$ cat src/rtl/hazard_ctrl.sv
// Pipeline hazard controller: branch/jump flushes, load-use stall, multi-cycle
// mul/div stall sequencer and a saturating stall-cycle counter.
//
// state | meaning
// IDLE  | no mul/div in progress; md_start begins a sequence
// BUSY  | mul/div occupying EX, rem cycles of stall left before release
module hazard_ctrl #(
    parameter int REG_ADDR_W   = 5,
    parameter int MD_LATENCY   = 4,
    parameter bit BRANCH_IN_EX = 1,
    parameter int CNT_W        = 16
) (
    input  logic                  clk,
    input  logic                  rst,
    input  logic                  jump,
    input  logic                  pc_src,
    input  logic [REG_ADDR_W-1:0] id_rs,
    input  logic [REG_ADDR_W-1:0] id_rt,
    input  logic                  id_uses_rt,
    input  logic                  ex_mem_read,
    input  logic [REG_ADDR_W-1:0] ex_rt,
    input  logic                  md_start,
    input  logic                  cnt_clr,
    output logic                  pc_write,
    output logic                  if_id_write,
    output logic                  id_ex_write,
    output logic                  if_id_flush,
    output logic                  id_ex_flush,
    output logic                  ex_mem_flush,
    output logic                  md_busy,
    output logic [CNT_W-1:0]      stall_cycles
);

    typedef enum logic {
        IDLE = 1'b0,
        BUSY = 1'b1
    } state_t;

    localparam logic [3:0]       REM_INIT = 4'(MD_LATENCY - 2);
    localparam logic [CNT_W-1:0] CNT_ONE  = {{(CNT_W-1){1'b0}}, 1'b1};
    localparam logic [CNT_W-1:0] CNT_MAX  = {CNT_W{1'b1}};

    state_t     state;
    state_t     state_nxt;
    logic [3:0] rem;
    logic [3:0] rem_nxt;
    logic       load_use;
    logic       md_stall;

    always_comb begin
        load_use = ex_mem_read && (ex_rt != '0) &&
                   ((ex_rt == id_rs) || (id_uses_rt && (ex_rt == id_rt)));
        md_stall = ((state == IDLE) && md_start) || (state == BUSY);
    end

    // Only the highest-priority active event shapes the outputs.
    always_comb begin
        pc_write     = 1'b1;
        if_id_write  = 1'b1;
        id_ex_write  = 1'b1;
        if_id_flush  = 1'b0;
        id_ex_flush  = 1'b0;
        ex_mem_flush = 1'b0;
        if (rst) begin
            pc_write = 1'b1;
        end else if (pc_src) begin
            if_id_flush  = 1'b1;
            id_ex_flush  = 1'b1;
            ex_mem_flush = !BRANCH_IN_EX;
        end else if (md_stall) begin
            pc_write     = 1'b0;
            if_id_write  = 1'b0;
            id_ex_write  = 1'b0;
            ex_mem_flush = 1'b1;
        end else if (load_use) begin
            pc_write    = 1'b0;
            if_id_write = 1'b0;
            id_ex_flush = 1'b1;
        end else if (jump) begin
            if_id_flush = 1'b1;
        end
        md_busy = !rst && (state == BUSY);
    end

    // md_start stays high while EX is held, so BUSY ignores it.
    always_comb begin
        state_nxt = state;
        rem_nxt   = rem;
        if (pc_src) begin
            state_nxt = IDLE;
            rem_nxt   = 4'd0;
        end else begin
            case (state)
                IDLE: begin
                    if (md_start) begin
                        rem_nxt   = REM_INIT;
                        state_nxt = (MD_LATENCY > 2) ? BUSY : IDLE;
                    end
                end
                BUSY: begin
                    rem_nxt = rem - 4'd1;
                    if (rem == 4'd1) begin
                        state_nxt = IDLE;
                    end
                end
                default: begin
                    state_nxt = IDLE;
                    rem_nxt   = 4'd0;
                end
            endcase
        end
    end

    always_ff @(posedge clk) begin
        if (rst) begin
            state        <= IDLE;
            rem          <= 4'd0;
            stall_cycles <= '0;
        end else begin
            state <= state_nxt;
            rem   <= rem_nxt;
            if (cnt_clr) begin
                stall_cycles <= '0;
            end else if (!pc_write && (stall_cycles != CNT_MAX)) begin
                stall_cycles <= stall_cycles + CNT_ONE;
            end
        end
    end

endmodule

$ cat config.mk
export PLATFORM = asap7
export DESIGN_NAME = hazard_ctrl
export DESIGN_NICKNAME = d
export VERILOG_FILES = /design/src/rtl/hazard_ctrl.sv
export SDC_FILE = /design/constraint.sdc
export NUM_CORES = 1
export LEC_CHECK = 0
export BUFFER_PORTS_ARGS = -buffer_cell BUFx4_ASAP7_75t_R
export CORE_UTILIZATION = 52
export CORNER = TC
export DETAILED_ROUTE_END_ITERATION = 12
export MAX_ROUTING_LAYER = M5
export PLACE_DENSITY = 0.88
export SLEW_MARGIN = 20
export SYNTH_ARGS = -nofsm -noshare
export SYNTH_HDL_FRONTEND = slang
export SYNTH_SLANG_ARGS = --single-unit
$ cat constraint.sdc
# times in ps, capacitances in fF
create_clock -name clk -period 460 [get_ports clk]
set_clock_uncertainty 20 [all_clocks]
set_input_delay 0 -clock clk [delete_from_list [all_inputs] [get_ports clk]]
set_output_delay 0 -clock clk [all_outputs]
set_load 5 [all_outputs]
$ cat asap7_excerpts/config.mk
# Some lines of asap7/config.mk
# The design's config.mk overrides what is set with ?=.
export DONT_USE_CELLS          = *x1p*_ASAP7* *xp*_ASAP7*
export DONT_USE_CELLS          += SDF* ICG*
export IO_PLACER_H             ?= M4
export IO_PLACER_V             ?= M5
export PLACE_DENSITY ?= 0.60
export MIN_ROUTING_LAYER       ?= M2
export MIN_CLK_ROUTING_LAYER   ?= M4
export MAX_ROUTING_LAYER       ?= M7
$ cat asap7_excerpts/tech.lef
# Some lines of asap7/lef/asap7_tech_1x_201209.lef
LAYER M2
  TYPE ROUTING ;
  DIRECTION HORIZONTAL ;
  WIDTH 0.018 ;
  PITCH 0.045 0.036 ;
END M2
LAYER M3
  TYPE ROUTING ;
  DIRECTION VERTICAL ;
  PITCH 0.036 ;
  WIDTH 0.018 ;
END M3
LAYER M4
  TYPE ROUTING ;
  DIRECTION HORIZONTAL ;
  PITCH 0.048 ;
  WIDTH 0.024 ;
END M4
LAYER M5
  TYPE ROUTING ;
  DIRECTION VERTICAL ;
  PITCH 0.048 ;
  WIDTH 0.024 ;
END M5
LAYER M6
  TYPE ROUTING ;
  DIRECTION HORIZONTAL ;
  PITCH 0.064 ;
  WIDTH 0.032 ;
END M6
LAYER M7
  TYPE ROUTING ;
  DIRECTION VERTICAL ;
  PITCH 0.064 ;
  WIDTH 0.032 ;
  TYPE ROUTING ;
  DIRECTION VERTICAL ;
END M7
# Some lines of asap7/lef/asap7sc7p5t_28_R_1x_220121a.lef
SITE asap7sc7p5t
  CLASS CORE ;
  SIZE 0.054 BY 0.270 ;
END asap7sc7p5t
$ cat asap7_excerpts/setRC.tcl
# Some lines of asap7/setRC.tcl
# kohm/um and fF/um, for estimates until the routed wires are extracted.
set_layer_rc -layer M2 -resistance 4.62311E-02 -capacitance 1.84542E-01
set_layer_rc -layer M3 -resistance 3.63251E-02 -capacitance 1.53955E-01
set_layer_rc -layer M4 -resistance 2.03083E-02 -capacitance 1.89434E-01
set_layer_rc -layer M5 -resistance 1.93005E-02 -capacitance 1.71593E-01
set_layer_rc -layer M6 -resistance 1.18619E-02 -capacitance 1.76146E-01
set_layer_rc -layer M7 -resistance 1.25311E-02 -capacitance 1.47030E-01
set_wire_rc -signal -resistance 3.23151E-02 -capacitance 1.73323E-01
set_wire_rc -clock -resistance 5.13971E-02 -capacitance 1.44549E-01
$ cat asap7_excerpts/cells.lib
/* An excerpt, not the whole library; the values are those that the flow read. It holds, for a
   selection of cell families, the type with the most instances after synthesis (run 1). Some cells
   of the worst setup path after layout (run 1) are included. Delay tables are given for some arcs
   of that path, cut to the rows and columns near its slews and loads. Units and nominal conditions,
   the same in each file, are given once. Other cells, attributes and tables are omitted. */
/* asap7/lib/NLDM/asap7sc7p5t_INVBUF_RVT_TT_nldm_220122.lib.gz */
library (asap7sc7p5t_INVBUF_RVT_TT_nldm_211120) {
  delay_model : table_lookup;
  capacitive_load_unit (1,ff);
  leakage_power_unit : "1pW";
  time_unit : "1ps";
  voltage_unit : "1V";
  input_threshold_pct_fall : 50;
  input_threshold_pct_rise : 50;
  nom_temperature : 25;
  nom_voltage : 0.7;
  output_threshold_pct_fall : 50;
  output_threshold_pct_rise : 50;
  slew_lower_threshold_pct_fall : 10;
  slew_lower_threshold_pct_rise : 10;
  slew_upper_threshold_pct_fall : 90;
  slew_upper_threshold_pct_rise : 90;
  operating_conditions (PVT_0P7V_25C) {
    process : 1;
    temperature : 25;
    voltage : 0.7;
  }
  lu_table_template (delay_template_7x7_x1) {
    variable_1 : input_net_transition;
    variable_2 : total_output_net_capacitance;
  }
  cell (BUFx3_ASAP7_75t_R) {
    area : 0.08748;
    pin (Y) {
      direction : output;
      function : "A";
      timing () {
        related_pin : "A";
        timing_sense : positive_unate;
        timing_type : combinational;
        cell_rise (delay_template_7x7_x1) {
          index_1 ("40, 80, 160, 320");
          index_2 ("5.76, 11.52");
          values ( \
            "32.3295, 40.228", \
            "39.5581, 47.4627", \
            "49.3642, 57.2867", \
            "62.0785, 70.2437" \
          );
        }
      }
    }
    pin (A) {
      direction : input;
      capacitance : 0.62959;
      rise_capacitance : 0.62959;
      fall_capacitance : 0.629566;
    }
  }
  cell (INVx1_ASAP7_75t_R) {
    area : 0.04374;
    leakage_power () {
      value : 51.1588;
    }
    pin (Y) {
      direction : output;
      function : "!A";
    }
    pin (A) {
      direction : input;
      capacitance : 0.619928;
      rise_capacitance : 0.619928;
      fall_capacitance : 0.619647;
    }
  }
}
/* asap7/lib/NLDM/asap7sc7p5t_OA_RVT_TT_nldm_211120.lib.gz */
library (asap7sc7p5t_OA_RVT_TT_nldm_211120) {
  lu_table_template (delay_template_7x7_x1) {
    variable_1 : input_net_transition;
    variable_2 : total_output_net_capacitance;
  }
  cell (OA211x2_ASAP7_75t_R) {
    area : 0.11664;
    leakage_power () {
      value : 158.446;
    }
    pin (Y) {
      direction : output;
      function : "(A1 * B * C) + (A2 * B * C)";
      timing () {
        related_pin : "A1";
        timing_sense : positive_unate;
        timing_type : combinational;
        cell_fall (delay_template_7x7_x1) {
          index_1 ("10, 20, 40, 80");
          index_2 ("1.44, 2.88");
          values ( \
            "32.9037, 36.8356", \
            "35.2463, 39.199", \
            "40.2139, 44.1153", \
            "48.3965, 52.5205" \
          );
        }
      }
    }
    pin (A1) {
      direction : input;
      capacitance : 0.488092;
      rise_capacitance : 0.483123;
      fall_capacitance : 0.488092;
    }
    pin (A2) {
      direction : input;
      capacitance : 0.516908;
      rise_capacitance : 0.516651;
      fall_capacitance : 0.516908;
    }
    pin (B) {
      direction : input;
      capacitance : 0.393812;
      rise_capacitance : 0.393812;
      fall_capacitance : 0.387549;
    }
    pin (C) {
      direction : input;
      capacitance : 0.404454;
      rise_capacitance : 0.404454;
      fall_capacitance : 0.395856;
    }
  }
}
/* asap7/lib/NLDM/asap7sc7p5t_SEQ_RVT_TT_nldm_220123.lib */
library (asap7sc7p5t_SEQ_RVT_TT_nldm_220123) {
  lu_table_template (delay_template_7x7) {
    variable_1 : input_net_transition;
    variable_2 : total_output_net_capacitance;
  }
  cell (DFFHQNx1_ASAP7_75t_R) {
    area : 0.2916;
    leakage_power () {
      value : 229.737;
    }
    pin (QN) {
      direction : output;
      function : "IQN";
      timing () {
        related_pin : "CLK";
        timing_sense : non_unate;
        timing_type : rising_edge;
        cell_fall (delay_template_7x7) {
          index_1 ("20, 40, 80");
          index_2 ("1.44, 2.88, 5.76, 11.52");
          values ( \
            "55.6394, 63.9543, 76.3841, 97.0178", \
            "61.2689, 69.5821, 82.014, 102.663", \
            "69.0054, 77.3232, 89.7627, 110.403" \
          );
        }
      }
    }
    pin (CLK) {
      direction : input;
      capacitance : 0.474736;
      rise_capacitance : 0.474467;
      fall_capacitance : 0.474736;
    }
    pin (D) {
      direction : input;
      capacitance : 0.558822;
      rise_capacitance : 0.558822;
      fall_capacitance : 0.555706;
    }
    ff (IQN,IQNN) {
      clocked_on : "CLK";
      next_state : "!D";
    }
  }
}
/* asap7/lib/NLDM/asap7sc7p5t_SIMPLE_RVT_TT_nldm_211120.lib.gz */
library (asap7sc7p5t_SIMPLE_RVT_TT_nldm_211120) {
  lu_table_template (delay_template_7x7_x1) {
    variable_1 : input_net_transition;
    variable_2 : total_output_net_capacitance;
  }
  cell (NAND2x1_ASAP7_75t_R) {
    area : 0.08748;
    pin (Y) {
      direction : output;
      function : "(!A) + (!B)";
      timing () {
        related_pin : "B";
        timing_sense : negative_unate;
        timing_type : combinational;
        cell_rise (delay_template_7x7_x1) {
          index_1 ("10, 20");
          index_2 ("2.88, 5.76, 11.52");
          values ( \
            "19.0423, 30.5922, 53.3917", \
            "22.6515, 34.1504, 57.0868" \
          );
        }
      }
    }
    pin (A) {
      direction : input;
      capacitance : 0.990183;
      rise_capacitance : 0.990183;
      fall_capacitance : 0.953971;
    }
    pin (B) {
      direction : input;
      capacitance : 0.990331;
      rise_capacitance : 0.988843;
      fall_capacitance : 0.990331;
    }
  }
  cell (NOR2x1_ASAP7_75t_R) {
    area : 0.08748;
    leakage_power () {
      value : 82.0628;
    }
    pin (Y) {
      direction : output;
      function : "(!A * !B)";
    }
    pin (A) {
      direction : input;
      capacitance : 1.00136;
      rise_capacitance : 0.963743;
      fall_capacitance : 1.00136;
    }
    pin (B) {
      direction : input;
      capacitance : 1.01718;
      rise_capacitance : 1.01718;
      fall_capacitance : 1.01471;
    }
  }
  cell (OR5x1_ASAP7_75t_R) {
    area : 0.11664;
    pin (Y) {
      direction : output;
      function : "(A) + (B) + (C) + (D) + (E)";
      timing () {
        related_pin : "D";
        timing_sense : positive_unate;
        timing_type : combinational;
        cell_fall (delay_template_7x7_x1) {
          index_1 ("20, 40");
          index_2 ("2.88, 5.76");
          values ( \
            "59.6515, 71.5095", \
            "63.1926, 75.0521" \
          );
        }
      }
    }
    pin (A) {
      direction : input;
      capacitance : 0.516661;
      rise_capacitance : 0.516661;
      fall_capacitance : 0.515297;
    }
    pin (B) {
      direction : input;
      capacitance : 0.469667;
      rise_capacitance : 0.458156;
      fall_capacitance : 0.469667;
    }
    pin (C) {
      direction : input;
      capacitance : 0.468006;
      rise_capacitance : 0.456165;
      fall_capacitance : 0.468006;
    }
    pin (D) {
      direction : input;
      capacitance : 0.468636;
      rise_capacitance : 0.457041;
      fall_capacitance : 0.468636;
    }
    pin (E) {
      direction : input;
      capacitance : 0.505944;
      rise_capacitance : 0.493509;
      fall_capacitance : 0.505944;
    }
  }
  cell (XNOR2x2_ASAP7_75t_R) {
    area : 0.16038;
    leakage_power () {
      value : 236.537;
    }
    pin (Y) {
      direction : output;
      function : "(A * B) + (!A * !B)";
    }
    pin (A) {
      direction : input;
      capacitance : 0.972655;
      rise_capacitance : 0.968393;
      fall_capacitance : 0.972655;
    }
    pin (B) {
      direction : input;
      capacitance : 0.940348;
      rise_capacitance : 0.940348;
      fall_capacitance : 0.83577;
    }
  }
}
# Word level (Yosys, flattened, before mapping)
# Index checks and enable logic that the tools add are counted.
dict set report classes {
  n_eq_ne 5
  reduce_logical 13
  mux 24
  addsub 2
  bitwise_logic 1
}
# cell count
set ops {}
lappend ops {{1-bit 2-to-1 mux} 21}
lappend ops {{16-bit by 1-bit adder with 16-bit output (second input constant)} 1}
lappend ops {{16-bit != test (second input constant)} 1}
lappend ops {{5-bit == test} 2}
lappend ops {{4-bit one-hot mux with 2 select lines} 1}
lappend ops {{1-bit logical AND} 6}
lappend ops {{5-bit nonzero test} 1}
lappend ops {{4-bit by 1-bit == test with 1-bit output (second input constant)} 1}
lappend ops {{4-bit 2-to-1 mux} 1}
lappend ops {{2-bit OR reduction} 2}
lappend ops {{4-bit by 1-bit subtractor with 4-bit output (second input constant)} 1}
lappend ops {{1-bit logical NOT} 2}
lappend ops {{1-bit logical OR} 2}
lappend ops {{2-bit != test (second input constant)} 1}
lappend ops {{1-bit one-hot mux with 2 select lines} 1}
lappend ops {{1-bit inverter} 1}
dict set report totals {
  inputBits 23
  reg_bits 21
}

# Longest topological paths before layout
# Gate-level depths: netlist (run 1).
dict set report logic_depth {
  depth_word 10
  depth_mapped 7
  ltp_nobuf 6
}

# Least setup slack after synthesis (run 1)
# Ideal clock, no wire load.
dict set report synth_timing {
  path_type {register to register}
  from {reg stall_cycles[2]}
  to {reg stall_cycles[14]}
  setup_ps 20.1
  n_path_buf 0
  required_ps 419.9
  setup_slack_ps 96.5
  arrival_ps 323.4
  path_stages_with_launch 7
  path_cell_list {DFFHQNx1 -> OR5x1 -> OR4x1 -> OR5x1 -> OR3x1 -> OAI21x1 -> AND3x2}
}
dict set report synth_between {
  elab_chain_len 2
  elab_cells_between_ends 3
  cone_classes {add/sub: 1; eq/ne: 1; reduce/logical: 1}
}
# element line
set synth_lines {}
lappend synth_lines {{from (decl)} 31} ;# output logic [CNT_W-1:0] stall_cycles
lappend synth_lines {{from (signal assigned)} 125} ;# stall_cycles <= stall_cycles + CNT_ONE;
lappend synth_lines {{branches (longest 2 deep; another with 16-bit by 1-bit adder with 16-bit output)} -}
# Several ways; the timed one is not identified.
# A chain may end at the register's enable or synchronous reset.

# Worst setup path in the final report (run 1)
dict set report layout_timing {
  from {reg stall_cycles[3]}
  to {reg stall_cycles[5]}
}
# The elaborated chain is that of the path after synthesis.

# Use of the excerpt's cells after synthesis (run 1)
# cell_type count area_um2
set synth_cell_usage {}
lappend synth_cell_usage {INVx1 23 1.006}
lappend synth_cell_usage {DFFHQNx1 21 6.124}
lappend synth_cell_usage {OA211x2 14 1.633}
lappend synth_cell_usage {XNOR2x2 11 1.764}
lappend synth_cell_usage {NOR2x1 10 0.875}
lappend synth_cell_usage {OR5x1 5 0.583}
lappend synth_cell_usage {NAND2x1 4 0.350}
lappend synth_cell_usage {{other types (15)} 62 6.371}
lappend synth_cell_usage {total 150 18.706}

# Slew, load and delay along the final worst setup path (run 1)
# Extracted parasitics: loads include the wires, and delays are computed at the effective capacitance, not at the whole load.
dict set report layout_launch {
  path_type {register to register}
  launch_clock_arrival_ps 46.8
}
# cell_type pins edge_in_out wire_delay_in_ps input_transition_ps fanout output_load_fF cell_delay_ps
set layout_path_arcs {}
lappend layout_path_arcs {DFFHQNx1 {CLK to QN} {rise to fall} 0.0 34.4 4 3.21 69.3}
lappend layout_path_arcs {OR5x1 {D to Y} {fall to fall} 0.3 37.8 6 4.13 67.7}
lappend layout_path_arcs {OR5x1 {E to Y} {fall to fall} 0.5 42.0 2 1.33 55.7}
lappend layout_path_arcs {OA211x2 {A1 to Y} {fall to fall} 0.1 21.1 2 1.65 36.0}
lappend layout_path_arcs {NAND2x1 {B to Y} {fall to rise} 0.1 16.1 10 8.13 41.4}
lappend layout_path_arcs {BUFx3 {A to Y} {rise to rise} 0.6 81.0 13 10.55 45.2}
lappend layout_path_arcs {OAI21x1 {A2 to Y} {rise to fall} 2.1 39.0 1 0.52 13.1}
lappend layout_path_arcs {OA211x2 {B to Y} {fall to fall} 0.0 17.4 1 0.67 37.1}
dict set report layout_capture {
  arrival_ps 416.2
  required_ps 486.7
  setup_slack_ps 70.5
}

==> flow_metrics.tcl, run 1 <==
set metrics [dict create \
    status "finished clean" \
    ff2ff_setup_slack_ps 70 \
    timing_worst_setup_path_type "reg2reg" \
    core_region_area_um2 33.7 \
    synth_top_cells_by_count "INVx1, DFFHQNx1, OA211x2" \
    netlist_top_cells_area "DFFHQNx1, XNOR2x2, OA211x2" \
    synthArstFlopShare 0 \
    post_cts.repair.setup_buffers 0 \
    pre_cts_ws_ps 76.4 \
    remaining_drc_errors 0 \
    hold_path.class "in2reg" \
    syn_avg_cell_area_um2 0.125 \
    share_comb_of_total_power 0.230 \
    timing.critical_path.max_delay_family "simple AND/OR/NAND/NOR gates" \
    share_clk_of_total_power 0.241 \
    leakage_nw 24.3 \
    clkLatencyLatePin_ps 47 \
    cts_inserted_buffers 3 \
    routabilityCongestion 0.557 \
    total_power_uw 104 \
    relSlewSlack 0.747 \
    worstMarginPinSlew_ps 81.1 \
    number_of_synthesized_register_bits 21 \
    power.ir.vdd_worst_mv 1.46 \
    num-nets-final 226 \
    critical_path.endpoint_type "flip-flop" \
    vias_per_cell 6.11 \
    clockBufferDepth 2 \
    grt_first_pass_wirelength_um 631 \
    gr-total-overflow 0 \
    tns_setup_ps 0 \
    critPathSlowestCell "DFFHQNx1" \
    yosysWarningCount 1 \
    cts_tree "done" \
    die-height_um 8.00 \
    critPathMaxFanout 13 \
    synth_fp_nets 173 \
    post_layout_nonfiller_instances 244 \
    min_period_ps 390 \
    netlist-cell-type-count 22 \
    rsz0062_at_grt "false" \
    detailed_place.area_um2 24.2 \
    grt_start_max_net_pins 15 \
    drt_first_iter_violations 32 \
    cts.reportedPaths.clkPinSlew_ps 34 \
    critical_path.max_stage_delay_ps 69 \
    dr_pass1_iterations 3 \
    io_buffers 45 \
    power_density_mw_per_mm2 4150 \
    vias_in_the_first_global_route 1496 \
    drv_slew 0 \
    worstPathBufferInverterCount 1 \
    critical_path_arrival_ps 416 \
    detail-route-antenna-nets 0 \
    die_w_um 8.00 \
    fin_ws_ps 70.5 \
    clock_tree.root_cell "BUFx2" \
    clock_sink_count 21 \
    yosysTopAreaCell "DFFHQNx1" \
    htree_num_levels 1 \
    p_sw_frac 0.261 \
    synth_seq_area_share 0.327 \
    timing.fmax_mhz 2570 \
    dpl.cell_count 232 \
    most_frequent_cell_after_synthesis "INVx1" \
    layout-area-overhead-vs-synth_pct 33.9 \
    share_seq_of_total_power 0.529 \
    worst_setup_path_start_kind "flip-flop" \
    start_util 0.555 \
    power.switching_uw 27.2 \
    layout.core_utilization 0.744 \
    required_ps 487 \
    placement_rows 21 \
    post_route_fraction_of_the_period_consumed_by_the_critical_path 0.847 \
    top_level_ports 46 \
    wl_per_cell_um 1.55 \
    grt_util_all_layers 0.0971 \
    timing.max_cap.violations 0 \
    timing.hold.ws_ps 1.59 \
    timing_hold_violations_final 0 \
    final_layout_size_suffix_gt1_frac 0.510 \
    yosys.area.top_type_share 0.327 \
    stdcell_area_um2 25.0 \
    via_count 1490 \
    critical_path.cell_chain "OR5x1 -> OR5x1 -> OA211x2 -> NAND2x1 -> BUFx3 -> OAI21x1 -> OA211x2" \
    wl_um 378 \
    setup_violations 0 \
    netlist_instances 150 \
    fp.dieArea_um2 64.0 \
    p_int_uw 76.9 \
    synth_flop_cell "DFFHQNx1" \
    insertedDiodeCount 0 \
    post-dp-hpwl_um 312 \
    syn-cell-area_um2 18.7 \
]
[final timing paths]
kind / cells after the start / to / from
min: 4 / rem[3] / rst
min reg2reg: 2 / stall_cycles[15] / stall_cycles[15]
max: 7 / stall_cycles[5] / stall_cycles[3]
max reg2reg: 7 / stall_cycles[5] / stall_cycles[3]
[power by group through the flow]
stage,clock network [mW],logic (mW),registers [mW]
6_report,0.0250,0.0239,0.0551
5_1_grt,0.0270,0.0247,0.0551
4_1_cts,0.0253,0.0240,0.0551
3_5_place_dp,0,0.0230,0.0575
3_3_place_gp,0,0.0227,0.0575
2_1_floorplan,0,0.0147,0.0574
[cells in the final DEF (no fill, tap or decap)]
cell	Yosys	layout
AND2x2	6	6
AND3x1	4	4
AND3x2	1	1
AND4x1	2	2
AND5x1	2	2
AO211x2	2	2
AO21x1	6	6
AOI211x1	2	2
AOI21x1	3	3
BUFx2	6	12
BUFx3	0	1
BUFx4	0	45
DFFHQNx1	21	21
INVx1	23	23
NAND2x1	4	4
NOR2x1	10	10
OA211x2	14	14
OA21x2	8	8
OAI21x1	8	8
OR2x2	3	3
OR3x1	7	7
OR4x1	2	2
OR5x1	5	5
XNOR2x2	11	11
[state kept, by name, indices dropped and copies added (netlist names)]
signal        cells
state             1
rem               4
stall_cycles     16
[logic make-up (layout without fill, tap and decap cells)]
family / count (synthesis) / in the layout / synth area share
compound gates: 43 / 43 / 0.271
xor+xnor: 11 / 11 / 0.0943
buf+inv: 29 / 81 / 0.0772
flops: 21 / 21 / 0.327
simple gates: 46 / 46 / 0.230
[timing repair]
item,4_1_cts,5_1_grt
gates resized for setup,0,0
hold buffers,8,0
endpoints found under the hold margin,10,0
[tightest hold or removal path, stage by stage]
cell and delay [ps]:
BUFx2 13, BUFx4 26, NOR2x1 24, OA21x2 24
[final cells by class]
class / count / area [µm²]
fillers: 174 / 8.63
flip-flops and latches: 21 / 6.12
well taps: 42 / 1.22
inverters: 23 / 1.01
repair buffers: 54 / 5.26
multi-input cells: 100 / 11.1
clock buffers: 4 / 0.292
[layer usage]
metal / wire, µm / share of wire / global-route usage
M2: 139 / 0.37 / 0.150
M3: 182 / 0.48 / 0.146
M4: 32 / 0.085 / 0.0270
M5: 23 / 0.061 / 0.0428
M6: 0 / 0 / -
M7: 0 / 0 / -
Note: power is estimated with default switching activity, not from simulation.
==> run 2, diff against run 1 <==
--- a/config.mk
+++ b/config.mk
@@ -5,12 +5,13 @@
 export SDC_FILE = /design/constraint.sdc
 export NUM_CORES = 1
 export LEC_CHECK = 0
+export ABC_AREA = 1
 export BUFFER_PORTS_ARGS = -buffer_cell BUFx4_ASAP7_75t_R
-export CORE_UTILIZATION = 52
+export CORE_UTILIZATION = 49
 export CORNER = TC
 export DETAILED_ROUTE_END_ITERATION = 12
 export MAX_ROUTING_LAYER = M5
-export PLACE_DENSITY = 0.88
+export PLACE_DENSITY = 0.85
 export SLEW_MARGIN = 20
 export SYNTH_ARGS = -nofsm -noshare
 export SYNTH_HDL_FRONTEND = slang
==> constraint.sdc (replaced) <==
# times in ps, capacitances in fF
create_clock -name clk -period 340 [get_ports clk]
set_clock_uncertainty 20 [all_clocks]
set_input_delay 0 -clock clk [delete_from_list [all_inputs] [get_ports clk]]
set_output_delay 0 -clock clk [all_outputs]
set_load 5 [all_outputs]
==> run 2 against run 1 <==
  * Setup slack worse by 58 ps
  * Maximum frequency up 19%
  * Critical path depth up 3
  * First-iteration DRC count down 41%
  * Clock-buffer cell count unchanged
  * Sequential power up 36%
  * Synthesized area up 23%
  * Power up 51%
==> flow_metrics.tcl, run 2 <==
set metrics [dict create \
    critical_path.endpoint "stall_cycles[14]" \
    critical_path.endpoint_type "flip-flop" \
    synthArstFlopShare 0 \
    syn_avg_cell_area_um2 0.124 \
    syn-cell-area_um2 22.9 \
    largestRegisters "stall_cycles (16), rem (4), state (1)" \
    gr-total-overflow 0 \
    regToRegEndpoint "stall_cycles[14]" \
    min_period_ps 328 \
    wl_um 421 \
    hold_depth 5 \
    io_buffers 45 \
    cts.reportedPaths.clkPinSlew_ps 39 \
    yosysWarningCount 1 \
    timing.max_cap.violations 0 \
    detail-route-antenna-nets 0 \
    synth_flop_cell "DFFHQNx1" \
    die-height_um 8.84 \
    relSlewSlack 0.535 \
    netlist-cell-type-count 22 \
    clockBufferDepth 2 \
    grt_start_max_net_pins 16 \
    wl_per_cell_um 1.41 \
    largest_register_ffs 16 \
    mostFrequentLayoutCell "BUFx4" \
    clock_tree.root_cell "BUFx2" \
    total_power_uw 157 \
    power_density_mw_per_mm2 5150 \
    vias_per_cell 5.74 \
    stdcell_area_um2 30.6 \
    routabilityCongestion 0.564 \
    layout-area-overhead-vs-synth_pct 33.2 \
    ff2ff_setup_slack_ps 12 \
    netlist_instances 185 \
    synth_seq_area_share 0.267 \
    detailed_place.area_um2 29.1 \
    core_region_area_um2 45.9 \
    yosysTopAreaCell "DFFHQNx1" \
    synth_fp_nets 208 \
    die_w_um 8.84 \
    critical_path.max_stage_delay_ps 74 \
    post_route_fraction_of_the_period_consumed_by_the_critical_path 0.964 \
    critical_path.cell_chain "NOR2x2 -> NAND3x1 -> NOR3x1 -> NAND3x1 -> NOR3x1 -> AOI21x1 -> BUFx6f -> OAI21x1 -> BUFx2 -> NOR2x1" \
    post-dp-hpwl_um 341 \
    top_level_ports 46 \
    start_util 0.500 \
    fp.dieArea_um2 78.2 \
    leakage_nw 28.8 \
    clock_sink_count 21 \
    yosys.area.top_type_share 0.267 \
    layout.filler_cells 254 \
    synth_top_cells_by_count "INVx1, DFFHQNx1, NAND2x1, XOR2x2, AOI21x1" \
    required_ps 362 \
    worstMarginPinSlew_ps 149 \
    critical_path_arrival_ps 350 \
    worst_r2r_startpoint "stall_cycles[0]" \
    timing.hold.ws_ps 7.66 \
    critPathSlowestCell "DFFHQNx1" \
    netlist_top_cells_area "DFFHQNx1, XOR2x2, AOI21x1" \
    critPathMaxFanout 15 \
    cts_tree "done" \
    grt_util_all_layers 0.0905 \
    clkLatencyLatePin_ps 50 \
    cp_num_cells 10 \
    timing.critical_path.max_delay_family "simple AND/OR/NAND/NOR gates" \
    power.ir.vdd_worst_mv 1.75 \
    hold_path.class "in2reg" \
    drv_slew 0 \
    htree_num_levels 1 \
    layout.core_utilization 0.665 \
    largest_register "stall_cycles" \
    timing_worst_setup_path_type "reg2reg" \
    setup_violations 0 \
    worst_r2r_path_depth 10 \
    drt_first_iter_violations 19 \
    via_count 1710 \
    insertedDiodeCount 0 \
    layout_common_cells "BUFx4, INVx1, XOR2x2, NAND2x1, DFFHQNx1" \
    most_frequent_cell_after_synthesis "INVx1" \
    timing_hold_violations_final 0 \
    status "finished clean" \
    num-nets-final 272 \
    worstPathBufferInverterCount 2 \
    cts_inserted_buffers 3 \
    placement_rows 25 \
    timing.fmax_mhz 3050 \
    dr_pass1_iterations 2 \
    setup.worst_path.start "stall_cycles[0]" \
    worst_setup_path_start_kind "flip-flop" \
    grt_first_pass_wirelength_um 706 \
    final_layout_size_suffix_gt1_frac 0.427 \
    number_of_synthesized_register_bits 21 \
    remaining_drc_errors 0 \
    vias_in_the_first_global_route 1754 \
]
==> run 2: worst reg2reg max path: cells and delay by family, from the launching register on <==
kind                   cells  stage delay, ps
and+or+nand+nor            6             143
AOI/OAI and AO/OA          2              33
DFF                        1              74
buffers and inverters      2              51
==> run 2: stage by stage <==
stage               TNS (ps)  std cells  worst slack, ps
finish                     0        298             12.3
global route          -0.908        298           -0.908
CTS                        0        295             6.56
floorplan                  0        185            0.171
detailed placement         0        280             20.2
global placement           0        280             25.6
==> run 2: worst min path at each step <==
stage	to	start	slack, ps
6_report	stall_cycles[15]	rst	8
5_1_grt	rem[2]	pc_src	8
4_1_cts	stall_cycles[15]	rst	6
3_5_place_dp	stall_cycles[14]	cnt_clr	30
3_3_place_gp	stall_cycles[14]	cnt_clr	30
2_1_floorplan	md_busy	rst	-0.1
==> run 2: what timing repair did <==
action                                  CTS  global route
resized for setup                         0             1
hold endpoints to repair                  8             0
hold buffers                             11             0
setup buffers                             0             3
endpoints found under the setup margin    0             5
==> run 2: area by class of cell <==
type / instances / area (µm²) / area share
Clock buffer: 4 / 0.423 / 0.0138
Inverter: 29 / 1.31 / 0.0429
Timing Repair Buffer: 64 / 6.15 / 0.201
Sequential cell: 21 / 6.14 / 0.201
Tap cell: 50 / 1.46 / 0.0477
Multi-Input combinational cell: 130 / 15.1 / 0.493
==> run 2: routing by layer <==
layer	vias to the layer above	GRT usage	wire length, µm
M6	0	-	0
M3	72	0.147	216
M4	47	0.0234	23
M1	714	-	-
M2	877	0.133	148
M7	-	-	0
M5	0	0.0346	33
==> run 2: cell families after synthesis <==
logic type / Yosys count / share of synthesized area
compound gates: 45 / 0.219
xor+xnor: 22 / 0.154
buf+inv: 34 / 0.0762
flops: 21 / 0.267
simple gates: 63 / 0.284
==> run 2: power by group <==
group	internal [mW]	switching [mW]
clock network	0.0214	0.0233
logic	0.0198	0.0182
registers	0.0736	0.00106
==> run 3, diff against run 2 <==
==> constraint.sdc (replaced) <==
# times in ps, capacitances in fF
create_clock -name clk -period 270 [get_ports clk]
set_clock_uncertainty 20 [all_clocks]
set_input_delay 0 -clock clk [delete_from_list [all_inputs] [get_ports clk]]
set_output_delay 0 -clock clk [all_outputs]
set_load 5 [all_outputs]
==> run 3 against run 2 <==
  * The flow now finishes with violations (negative setup slack)
  * Clock-buffer cell count did not move
  * Design area increased by 12%
  * Setup slack got worse by 34 ps
  * Sequential power is 26% higher
  * Final cell count grew 11%
  * Register-to-register slack worse by 34 ps
  * Die area unchanged
  * Largest power group unchanged
==> flow_metrics.tcl, run 3 (synthesis results as in run 2) <==
set metrics [dict create \
    final_layout_size_suffix_gt1_frac 0.525 \
    ff2ff_setup_slack_ps -21 \
    clkLatencyLatePin_ps 50 \
    stdcell_area_um2 34.3 \
    mostFrequentLayoutCell "BUFx4" \
    detail-route-antenna-nets 0 \
    clockBufferDepth 2 \
    detailroute.wirelength.m3_um 242 \
    regToRegEndpoint "stall_cycles[9]" \
    io_buffers 45 \
    layout_common_cells "BUFx4, BUFx3, INVx1, XOR2x2, DFFHQNx1" \
    setup.worst_path.start "stall_cycles[1]" \
    min_period_ps 291 \
    tns_setup_ps -238 \
    worstMarginPinSlew_ps 148 \
    critPathMaxFanout 7 \
    drt_first_iter_violations 18 \
    power.ir.vdd_worst_mv 1.96 \
    p_int_uw 148 \
    m4_wirelength_from_detailed_routing_um 29 \
    violations "negative setup slack" \
    die-height_um 8.84 \
    dr_pass1_iterations 2 \
    leakage_nw 36.4 \
    clock_tree.root_cell "BUFx2" \
    cts_tree "done" \
    p_sw_frac 0.277 \
    rsz0062_at_grt "true" \
    grt_first_pass_wirelength_um 795 \
    wl_um 476 \
    via_count 1840 \
    start_util 0.500 \
    multi_input_logic_area_um2 15.5 \
    timing_hold_violations_final 0 \
    timing.max_cap.violations 0 \
    layout.area.seq_um2 6.14 \
    hold_path.class "in2reg" \
    pre_cts_ws_ps -16.8 \
    worst_r2r_path_depth 9 \
    wl_per_cell_um 1.43 \
    detailed_place.area_um2 31.6 \
    setup_violations 14 \
    worst_setup_path_start_kind "flip-flop" \
    relSlewSlack 0.538 \
    critical_path_arrival_ps 305 \
    post-dp-hpwl_um 367 \
    largestRegisters "stall_cycles (16), rem (4), state (1)" \
    largest_register "stall_cycles" \
    top_level_ports 46 \
    power.switching_uw 56.5 \
    fin_ws_ps -21.2 \
    remaining_drc_errors 0 \
    cts_inserted_buffers 3 \
    share_seq_of_total_power 0.460 \
    gr-total-overflow 0 \
    min_from "rst" \
    layout.core_utilization 0.746 \
    die_w_um 8.84 \
    cts.reportedPaths.clkPinSlew_ps 40 \
    hold_end "stall_cycles[14]" \
    clock_sink_count 21 \
    drv_slew 0 \
    timing.hold.ws_ps 4.88 \
    fp.dieArea_um2 78.2 \
    vias_per_cell 5.54 \
    power_density_mw_per_mm2 5960 \
    largest_register_ffs 16 \
    num-nets-final 306 \
    post_route_fraction_of_the_period_consumed_by_the_critical_path 1.08 \
    insertedDiodeCount 0 \
    layout.filler_cells 215 \
    hold_depth 6 \
    core_region_area_um2 45.9 \
    timing_worst_setup_path_type "reg2reg" \
    worst_r2r_startpoint "stall_cycles[1]" \
    share_clk_of_total_power 0.282 \
    share_comb_of_total_power 0.258 \
    status "finished with violations" \
    vias_in_the_first_global_route 1936 \
    timing.fmax_mhz 3430 \
    placement_rows 25 \
    layout-area-overhead-vs-synth_pct 49.4 \
    critical_path.endpoint_type "flip-flop" \
    htree_num_levels 1 \
    grt_util_all_layers 0.103 \
    required_ps 284 \
    grt_start_max_net_pins 13 \
    m2_length_um 165 \
    routabilityCongestion 0.552 \
]
-- run 3: cell type report --
type                       instances  area share
multi-input combinational        130       0.452
timing repair buffer              98       0.274
sequential                        21       0.179
tap                               50      0.0425
inverter                          29      0.0396
clock buffer                       4      0.0123
-- run 3: timing repair --
item / 4_1_cts / 5_1_grt
hold buffers: 12 / 0
setup endpoints to repair: 18 / 19
setup buffers: 3 / 6
pin swaps: 5 / 7
gates resized for setup: 8 / 7
endpoints found under the hold margin: 8 / 0
cloned: 0 / 0
-- run 3: stage by stage --
| stage | power (mW) | instances |
|---|---|---|
| finish | 0.204 | 332 |
| floorplan | 0.127 | 185 |
| global route | 0.210 | 332 |
| global placement | 0.145 | 307 |
| detailed placement | 0.145 | 307 |
| CTS | 0.203 | 326 |
-- run 3: routing by layer --
| layer | track usage | part of all wire | vias up |
|---|---|---|---|
| M1 | - | - | 781 |
| M6 | - | 0 | 0 |
| M4 | 0.0181 | 0.061 | 44 |
| M7 | - | 0 | - |
| M5 | 0.0480 | 0.080 | 0 |
| M2 | 0.149 | 0.35 | 935 |
| M3 | 0.169 | 0.51 | 80 |
-- run 3: critical path, stage by stage (launching register included) --
cell and delay [ps]:
DFFHQNx1 70, NOR2x2 18, NAND3x1 21, NOR3x1 22, NAND3x1 25, NOR3x1 21, AOI21x1 23, BUFx6f 28
NAND2x1 12, AOI21x1 13
-- run 3: power by group through the flow --
stage          clock network, mW  registers, mW  logic (mW)
2_1_floorplan                  0         0.0983      0.0286
3_3_place_gp                   0         0.0980      0.0465
3_5_place_dp                   0         0.0980      0.0470
4_1_cts                   0.0581         0.0938      0.0508
5_1_grt                   0.0612         0.0939      0.0547
6_report                  0.0576         0.0938      0.0528
-- run 3: worst max-delay path by stage --
stage               slack, ps               end  cells after the start
floorplan                 -61  stall_cycles[10]                      9
global placement          -15  stall_cycles[14]                     11
detailed placement        -17  stall_cycles[14]                     11
CTS                       -19   stall_cycles[3]                      9
global route              -32   stall_cycles[9]                      9
finish                    -21   stall_cycles[9]                      9
